===== config.mk =====
export PLATFORM = ihp-sg13g2
export DESIGN_NAME = mc_datapath
export DESIGN_NICKNAME = d
export VERILOG_FILES = /design/src/rtl/mc_datapath.sv
export SDC_FILE = /design/constraint.sdc
export NUM_CORES = 2
export LEC_CHECK = 0
export BUFFER_PORTS_ARGS = -buffer_cell sg13g2_buf_2
export CORE_MARGIN = 35
export CORE_UTILIZATION = 55
export DETAILED_ROUTE_END_ITERATION = 10
export GPL_TIMING_DRIVEN = 0
export PLACE_DENSITY = 0.71
export SLEW_MARGIN = 5
export SYNTH_ARGS = -nofsm -noshare
export SYNTH_HDL_FRONTEND = slang
export SYNTH_SLANG_ARGS = --single-unit

===== constraint.sdc =====
create_clock -name clk -period 3.52 [get_ports clk]
set_input_delay 0.352 -clock clk [delete_from_list [all_inputs] [get_ports clk]]
set_output_delay 0.352 -clock clk [all_outputs]
set_load 0.005 [all_outputs]

===== src/rtl/mc_datapath.sv =====
// Multi-cycle RV32I-subset datapath: one instruction at a time through FETCH/DECODE/EXEC/MEM/WB.
// Define MC_DATAPATH_INSTRET_EN to build the retired-instruction counter; otherwise instret reads 0.
module mc_datapath #(
   parameter int          DATAWIDTH  = 32,
   parameter int          REGCOUNT   = 32,
   parameter logic [31:0] INITIAL_PC = 32'h00400000
) (
   input  logic                 clk,
   input  logic                 rst,
   output logic                 imem_req,
   output logic [31:0]          imem_addr,
   input  logic [31:0]          imem_rdata,
   input  logic                 imem_ready,
   output logic                 dmem_req,
   output logic                 dmem_we,
   output logic [DATAWIDTH-1:0] dmem_addr,
   output logic [DATAWIDTH-1:0] dmem_wdata,
   input  logic [DATAWIDTH-1:0] dmem_rdata,
   input  logic                 dmem_ready,
   output logic [31:0]          pc,
   output logic [2:0]           state,
   output logic                 retire,
   output logic                 halted,
   output logic [31:0]          instret
);

   // state  | meaning
   // FETCH  | request IR from imem at pc, wait for imem_ready
   // DECODE | read operands, build immediate, trap illegal encodings
   // EXEC   | ALU / address generation; branches resolve and retire here
   // MEM    | hold data request until dmem_ready; stores retire here
   // WB     | write rd, advance pc, retire
   // HALT   | illegal instruction seen; only rst leaves
   typedef enum logic [2:0] {
      S_FETCH  = 3'd0,
      S_DECODE = 3'd1,
      S_EXEC   = 3'd2,
      S_MEM    = 3'd3,
      S_WB     = 3'd4,
      S_HALT   = 3'd5
   } state_t;

   typedef enum logic [2:0] {
      ALU_ADD, ALU_SUB, ALU_AND, ALU_OR, ALU_XOR, ALU_SLT, ALU_SLL, ALU_SRL
   } alu_op_t;

   localparam int          SHW     = $clog2(DATAWIDTH);
   localparam int          RIW     = $clog2(REGCOUNT);
   localparam logic [5:0]  REG_LIM = 6'(REGCOUNT);

   state_t               r_state, w_next;
   logic [31:0]          r_pc;
   logic [31:0]          r_ir;
   logic [DATAWIDTH-1:0] r_op_a, r_op_b, r_imm, r_result;
   logic [DATAWIDTH-1:0] r_regs [REGCOUNT];

   logic [6:0]           w_opcode, w_funct7;
   logic [4:0]           w_rd, w_rs1, w_rs2;
   logic [2:0]           w_funct3;
   logic                 w_is_alu_r, w_is_alu_i, w_is_lw, w_is_sw, w_is_br;
   logic                 w_legal, w_regs_ok, w_taken;
   alu_op_t              w_alu_op;
   logic [DATAWIDTH-1:0] w_rs1_val, w_rs2_val, w_imm, w_alu_b, w_alu_y;

   assign w_opcode = r_ir[6:0];
   assign w_rd     = r_ir[11:7];
   assign w_funct3 = r_ir[14:12];
   assign w_rs1    = r_ir[19:15];
   assign w_rs2    = r_ir[24:20];
   assign w_funct7 = r_ir[31:25];

   always_comb begin
      w_is_alu_r = 1'b0;
      w_is_alu_i = 1'b0;
      w_is_lw    = 1'b0;
      w_is_sw    = 1'b0;
      w_is_br    = 1'b0;
      w_alu_op   = ALU_ADD;
      case (w_opcode)
         7'b0110011: begin
            if (w_funct7 == 7'b0000000) begin
               w_is_alu_r = 1'b1;
               case (w_funct3)
                  3'b000:  w_alu_op = ALU_ADD;
                  3'b001:  w_alu_op = ALU_SLL;
                  3'b010:  w_alu_op = ALU_SLT;
                  3'b100:  w_alu_op = ALU_XOR;
                  3'b101:  w_alu_op = ALU_SRL;
                  3'b110:  w_alu_op = ALU_OR;
                  3'b111:  w_alu_op = ALU_AND;
                  default: w_is_alu_r = 1'b0;
               endcase
            end else if (w_funct7 == 7'b0100000 && w_funct3 == 3'b000) begin
               w_is_alu_r = 1'b1;
               w_alu_op   = ALU_SUB;
            end
         end
         7'b0010011: begin
            w_is_alu_i = 1'b1;
            case (w_funct3)
               3'b000:  w_alu_op = ALU_ADD;
               3'b010:  w_alu_op = ALU_SLT;
               3'b100:  w_alu_op = ALU_XOR;
               3'b110:  w_alu_op = ALU_OR;
               3'b111:  w_alu_op = ALU_AND;
               default: w_is_alu_i = 1'b0;
            endcase
         end
         7'b0000011: w_is_lw = (w_funct3 == 3'b010);
         7'b0100011: w_is_sw = (w_funct3 == 3'b010);
         7'b1100011: w_is_br = (w_funct3 == 3'b000) || (w_funct3 == 3'b001);
         default: ;
      endcase
   end

   assign w_legal   = w_is_alu_r | w_is_alu_i | w_is_lw | w_is_sw | w_is_br;
   // Only register fields the format actually uses are range-checked.
   assign w_regs_ok = ({1'b0, w_rs1} < REG_LIM)
                    && (!(w_is_alu_r | w_is_sw | w_is_br) || ({1'b0, w_rs2} < REG_LIM))
                    && (!(w_is_alu_r | w_is_alu_i | w_is_lw) || ({1'b0, w_rd} < REG_LIM));

   assign w_rs1_val = (w_rs1 == 5'd0) ? '0 : r_regs[w_rs1[RIW-1:0]];
   assign w_rs2_val = (w_rs2 == 5'd0) ? '0 : r_regs[w_rs2[RIW-1:0]];

   always_comb begin
      w_imm = {{(DATAWIDTH-12){r_ir[31]}}, r_ir[31:20]};
      if (w_is_sw)
         w_imm = {{(DATAWIDTH-12){r_ir[31]}}, r_ir[31:25], r_ir[11:7]};
      else if (w_is_br)
         w_imm = {{(DATAWIDTH-13){r_ir[31]}}, r_ir[31], r_ir[7], r_ir[30:25], r_ir[11:8], 1'b0};
   end

   assign w_alu_b = w_is_alu_r ? r_op_b : r_imm;

   always_comb begin
      w_alu_y = '0;
      case (w_alu_op)
         ALU_ADD: w_alu_y = r_op_a + w_alu_b;
         ALU_SUB: w_alu_y = r_op_a - w_alu_b;
         ALU_AND: w_alu_y = r_op_a & w_alu_b;
         ALU_OR:  w_alu_y = r_op_a | w_alu_b;
         ALU_XOR: w_alu_y = r_op_a ^ w_alu_b;
         ALU_SLT: w_alu_y = {{(DATAWIDTH-1){1'b0}}, ($signed(r_op_a) < $signed(w_alu_b))};
         ALU_SLL: w_alu_y = r_op_a << w_alu_b[SHW-1:0];
         ALU_SRL: w_alu_y = r_op_a >> w_alu_b[SHW-1:0];
         default: w_alu_y = '0;
      endcase
   end

   assign w_taken = w_funct3[0] ? (r_op_a != r_op_b) : (r_op_a == r_op_b);

   always_comb begin
      w_next = r_state;
      case (r_state)
         S_FETCH:  if (imem_ready) w_next = S_DECODE;
         S_DECODE: w_next = (w_legal && w_regs_ok) ? S_EXEC : S_HALT;
         S_EXEC: begin
            if (w_is_br)                w_next = S_FETCH;
            else if (w_is_lw | w_is_sw) w_next = S_MEM;
            else                        w_next = S_WB;
         end
         S_MEM:    if (dmem_ready) w_next = w_is_sw ? S_FETCH : S_WB;
         S_WB:     w_next = S_FETCH;
         S_HALT:   w_next = S_HALT;
         default:  w_next = S_HALT;
      endcase
   end

   always_ff @(posedge clk) begin
      if (rst) begin
         r_state <= S_FETCH;
         r_pc    <= INITIAL_PC;
         r_ir    <= '0;
      end else begin
         r_state <= w_next;
         case (r_state)
            S_FETCH: if (imem_ready) r_ir <= imem_rdata;
            S_EXEC:  if (w_is_br) r_pc <= w_taken ? (r_pc + r_imm[31:0]) : (r_pc + 32'd4);
            S_MEM:   if (dmem_ready && w_is_sw) r_pc <= r_pc + 32'd4;
            S_WB:    r_pc <= r_pc + 32'd4;
            default: ;
         endcase
      end
   end

   always_ff @(posedge clk) begin
      case (r_state)
         S_DECODE: begin
            r_op_a <= w_rs1_val;
            r_op_b <= w_rs2_val;
            r_imm  <= w_imm;
         end
         S_EXEC:  r_result <= w_alu_y;
         S_MEM:   if (dmem_ready && w_is_lw) r_result <= dmem_rdata;
         default: ;
      endcase
      if (!rst && r_state == S_WB && w_rd != 5'd0)
         r_regs[w_rd[RIW-1:0]] <= r_result;
   end

   assign imem_req   = (r_state == S_FETCH) && !rst;
   assign imem_addr  = r_pc;
   assign dmem_req   = (r_state == S_MEM) && !rst;
   assign dmem_we    = w_is_sw;
   assign dmem_addr  = r_result;
   assign dmem_wdata = r_op_b;
   assign pc         = r_pc;
   assign state      = r_state;
   assign halted     = (r_state == S_HALT);
   assign retire     = !rst && (((r_state == S_EXEC) && w_is_br)
                             || ((r_state == S_MEM) && w_is_sw && dmem_ready)
                             || (r_state == S_WB));

`ifdef MC_DATAPATH_INSTRET_EN
   logic [31:0] r_instret;

   always_ff @(posedge clk) begin
      if (rst)         r_instret <= '0;
      else if (retire) r_instret <= r_instret + 32'd1;
   end

   assign instret = r_instret;
`else
   assign instret = '0;
`endif

endmodule

### Word-level counts from Yosys, hierarchy flattened

Memories as Yosys holds them, arrays and structs flattened. A register that Yosys moved wholly into a read port is not among the register bits.
Cells that the tools add are included.

* flip-flop bits (word level): 112
* memory bits (writable): 1024
* input bits: 68
* output and inout bits: 168
* logic and storage cells: 116
* memories: 1

Memory list
* r_regs: depth 32, bits a word 32, read ports 2, clocked after Yosys merged registers in 2, write ports 1, line 55 `logic [DATAWIDTH-1:0] r_regs [REGCOUNT];`

* $add $sub $neg: 4
* order comparisons: 1
* equality and inequality tests: 31
* shift operators: 2
* muxes and demuxes: 34
* bitwise operators: 8
* reduce and logical (&&, ||, !) cells: 30

Operators by type and width (number)
* $pmux 32 s8: 1
* $mux 32: 5
* $pmux 32 s3: 1
* $add 32x32->32: 2
* $pmux 32 s2: 1
* $add 32x3->32 const B: 1
* $and 32x32->32: 1
* $eq 32x32->1: 1
* $lt 32x32->1: 1
* $ne 32x32->1: 1
* $or 32x32->32: 1
* $shl 32x5->32: 1
* $shr 32x5->32: 1
* $sub 32x32->32: 1
* $xor 32x32->32: 1
* $eq 3x3->1 const B: 10
* $mux 12: 2
* $eq 7x6->1 const B: 3
* $mux 3: 7
* $pmux 3 s6: 1
* $eq 3x2->1 const B: 5
* $pmux 3 s5: 1
* $mux 1: 13
* $pmux 3 s4: 1
* other kinds (20): 47

### Depth between registers and ports, before layout

* word-level depth: 11
* mapped depth: 27
* mapped depth without buffers: 17

### Least setup slack after synthesis

No wires, ideal clock.

* path kind: reg-to-reg
* start: register r_ir[31]
* end: register r_result[31] (netlist: dmem_addr[31])
* arrival time: 2.860 ns
* data required time: 3.401 ns
* path slack: 0.541 ns
* cell stages (with the launch flop): 27
* buffers on the path: 9
* period minus slack after synthesis: 2.979 ns
* path through: dfrbpq_1 > buf_4 > nor4_2 > and3_1 > buf_2 > and4_1 > buf_8 > buf_16 > mux2_1 > or4_1 > nand3_1 > buf_4 > a21o_1 > nand4_1 > buf_4 > nor3_2 > o21ai_1 > nand4_1 > buf_2 > a221oi_1 > buf_2 > or2_1 > a221oi_1 > buf_2 > mux2_1 > a21o_1 > nand3_1

* longest elaborated chain between the ends: 9
* elaborated cells on any way between the ends: 27
* classes of those cells: 2 x add/sub; 8 x eq/ne; 2 x shift; 9 x mux; 3 x bitwise; 3 x reduce/logical

RTL lines
* from (decl): line 53 `logic [31:0] r_ir;`
* from (signal assigned): line 177 `S_FETCH: if (imem_ready) r_ir <= imem_rdata;`
* $eq 7x6->1: line 93 `end else if (w_funct7 == 7'b0100000 && w_funct3 == 3'b000) begin`
* $logic_and 1x1->1: line 93
* $mux 1: line 93
* $mux 1: line 81 `if (w_funct7 == 7'b0000000) begin`
* $mux 1: line 79 `case (w_opcode)`
* $mux 32: line 133 `assign w_alu_b = w_is_alu_r ? r_op_b : r_imm;`
* $sub 32x32->32 (tied with other cells): line 139 `ALU_SUB: w_alu_y = r_op_a - w_alu_b;`
* $pmux 32 s8 *: line 137 `case (w_alu_op)`
* $pmux 32 s2 *: line 187 `case (r_state)`
* to (signal assigned): line 193 `S_EXEC: r_result <= w_alu_y;`
* to (signal assigned): line 194 `S_MEM: if (dmem_ready && w_is_lw) r_result <= dmem_rdata;`
* to (decl): line 54 `logic [DATAWIDTH-1:0] r_op_a, r_op_b, r_imm, r_result;`

Every way passes the cells marked *; elsewhere a longest branch is shown, timed or not.
A chain may end at the register's enable or synchronous reset.

### Worst setup path after layout

* start: register r_ir[28]
* end: register r_result[30] (netlist: dmem_addr[30])

The elaborated chain is that of the path after synthesis.

==> results.md <==
- Status: finished, violations left
- Violated checks: max-fanout violations, negative setup slack
- Reg2Reg Launch Point: r_ir[28]
- Vias in the first global route: 58900
- Starting density of the core: between 50 and 60%
- WL/cell: around 54 µm
- Clock sink count: about 1200
- Part of the cycle the worst path needs: 104%
- CP delay by family, top: simple AND/OR/NAND/NOR gates
- Hold Path End: r_ir[14]
- CP Capture Type: flip-flop
- Initial antenna violation count: 9
- Tightest Pin Transition: approximately 0.93 ns
- Full die area: 307000 µm²
- Synth top area share: ~44%
- CTS tree: built
- IO Count: 236
- Max clock buf depth: 4
- Flops & latches, synth: approximately 1200
- Min cycle time layout: about 3.6 ns
- Reg-to-reg endpoint: dmem_addr[30]
- Pre-antenna DRT Iters: 8
- Worst Reg2Reg Path Length in Cells: 25
- Max-slew violations: 0
- Crit path buffers/inverters: 8
- Ys flop type: dfrbpq_1
- Largest stage delay, worst path: between 0.3 and 0.4 ns
- Endpoints failing hold: 0
- Synth area leader: dfrbpq_1
- Post-route cell area: 156000 µm²
- Maximum number of pins on one net before global-route repair: 17
- Syn avg cell area: approximately 21 µm²
- Total global routing overflow: 0
- Via density: around 7.5
- DRT iter0 DRCs: 7622
- # Taps: 0
- Max VDD drop: 0.0101 V
- Layout Nets: approximately 8600
- Synth cell types: 40
- Synth Cell Area: between 100000 and 150000 µm²
- CP max FO: 8
- Die Wd: about 550 µm
- Core Util, Final: 67.0%
- Max-slew headroom: between 60% and 70%
- DP HPWL: 370000 µm
- Register area share after synthesis: ~44%
- Clk slew on worst S/H paths: ~0.020 ns
- Cell Count, Final, Fillers Out: ~8500
- DR DRC count: 0
- GRT Total Usage: around 19%
- Synth top cells by count: 1225 x mux2_1, 1168 x dfrbpq_1, 799 x buf_1, 538 x mux4_1, 394 x nand2_1
- Max Cap Violations: 0
- Clock Tree Root: buf_16
- Row count: about 130
- Hold path startpoint: imem_rdata[14]
- Leakage: 5840 nW
- Setup_tns: -0.781 ns
- Worst path arrival time: 3.95 ns
- Total number of vias: about 64000
- Unrepaired setup endpoints after global routing: true
- Metal2 Wirelength: ~190000 µm
- Pins over their fanout limit: 2
- Kind of critical path: flip-flop to flip-flop
- Post-DP Area: between 100000 and 150000 µm²
- CP startpoint kind: flip-flop
- CTS HTree Levels: 5
- Synthesis warning total: 2
- Pwr dens: around 320 nW/µm²
- Top-count cell post-synth: mux2_1
- Clock skew: around 0.025 ns
- PortBufs: between 200 and 250
- Setup WS post-layout: -0.125 ns
- Syn Inst Count: 6240
- Worst-Skew Late Latency: between 0.4 and 0.5 ns
- Most frequent cell on the critical path: a221oi_1
- Final wirelength: 462000 µm
- Global placer's final weighted congestion: ~0.66
- Die Span Y: 555 µm
- Reg2Reg Setup Slack: -0.13 ns
- Share of cells above drive strength 1: under 10%
- Metal4 WL: 75300 µm
- Top post-synthesis cells by area: dfrbpq_1 44%, mux2_1 17%, mux4_1 16%
- DR WL Metal3: 195000 µm
- Worst path slowest cell: a221oi_1
- Worst Hold Depth: 3
- First-pass GRT wire length: between 600000 and 700000 µm
- CP required: about 3.8 ns
- Core footprint: between 200000 and 250000 µm²
- Worst path depth: 25
- Placed Cells incl. Taps: around 8200
- Area grow syn2layout: 20.6%
- Fmax: roughly 270 MHz
- Min-delay worst type: input port to flip-flop
- Total power: 0.0495 W
- Num CTS Buffers: roughly 200
- Final setup viols: 11
- Post-route ant nets: 0
worst max path at each step:
stage / startpoint / endpoint / slack [ns]
2_1_floorplan: r_ir[31] / dmem_addr[31] / 0.54
3_3_place_gp: r_ir[6] / dmem_addr[8] / -0.41
3_5_place_dp: r_ir[6] / dmem_addr[31] / -2.35
4_1_cts: r_ir[6] / dmem_addr[30] / -0.12
5_1_grt: r_ir[6] / dmem_addr[0] / -0.26
6_report: r_ir[28] / dmem_addr[30] / -0.13
tightest hold or removal path, stage by stage:
cell and delay, ns:
buf_2 0.06, nand2_1 0.03, a21oi_1 0.05
per-stage QoR:
stage / worst slack [ns] / hold slack, ns
after global routing: -0.264 / 0.00100
after detailed placement: -2.35 / 0.294
after global placement: -0.412 / 0.289
after CTS: -0.122 / 0.00171
final: -0.125 / 0.0940
after floorplan: 0.541 / 0.273
repair_timing:
item,CTS,global route
endpoints found under the setup margin,92,47
hold buffers,10,0
setup buffers,105,59
resized for setup,201,102
pin swaps,51,91
endpoints found under the hold margin,10,0
cells in the final DEF (no fill, tap or decap), types with 32 or more instances in the layout:
cell type,count
xnor2_1,90
nor2_1,325
nor3_1,72
mux4_1,538
nand2b_1,90
mux2_1,1218
dfrbpq_1,1163
and2_1,52
xor2_1,55
buf_4,35
tiehi,1168
inv_1,112
a22oi_1,116
buf_8,35
nand2_1,389
nand3_1,65
buf_1,1341
o21ai_1,381
nor2b_1,50
a21o_1,59
tielo,32
a221oi_1,65
nor4_1,32
buf_16,232
buf_2,327
a21oi_1,251
where the power goes:
group | total [W] | internal [W] | switching, W
logic | 0.0170 | 0.00682 | 0.0101
clock network | 0.0131 | 0.00864 | 0.00445
registers | 0.0194 | 0.0191 | 0.000368
logic make-up (layout without fill, tap and decap cells):
logic type	Yosys count	after routing	synth area share, %
XOR/XNOR	145	145	1.63
flip-flops	1168	1168	44.3
buffers and inverters	1027	2094	6.02
other	2	1201	0.0112
AO/OA/AOI/OAI	901	901	6.94
multiplexers	1765	1765	33.1
AND/OR/NAND/NOR	1232	1232	7.95
cell type report:
cell class / instances / area, µm²
Fill cell: 10400 / 76800
Tie cell: 1200 / 8710
Clock buffer: 209 / 9480
Sequential cell: 1168 / 57200
Inverter: 114 / 628
Buffer: 892 / 7330
Timing Repair Buffer: 879 / 7910
Multi-Input combinational cell: 4043 / 64500
Antenna cell: 1 / 5.44
routing by layer:
metal | share of wire [%] | up-vias | track usage [%]
Metal5 | 1.2 | - | 0.355
Metal4 | 16 | 562 | 6.96
Metal2 | 40 | 30800 | 39.8
Metal1 | - | 27400 | -
Metal3 | 42 | 5379 | 28.6
flip-flops by register name, summed over array words and instances, names as in the netlist:
register and count:
r_regs 992, dmem_addr 32, dmem_wdata 32, imem_addr 32
r_ir 32, r_op_a 32, r_imm 13, state 3
No activity file was read; power rests on OpenSTA's default activity.
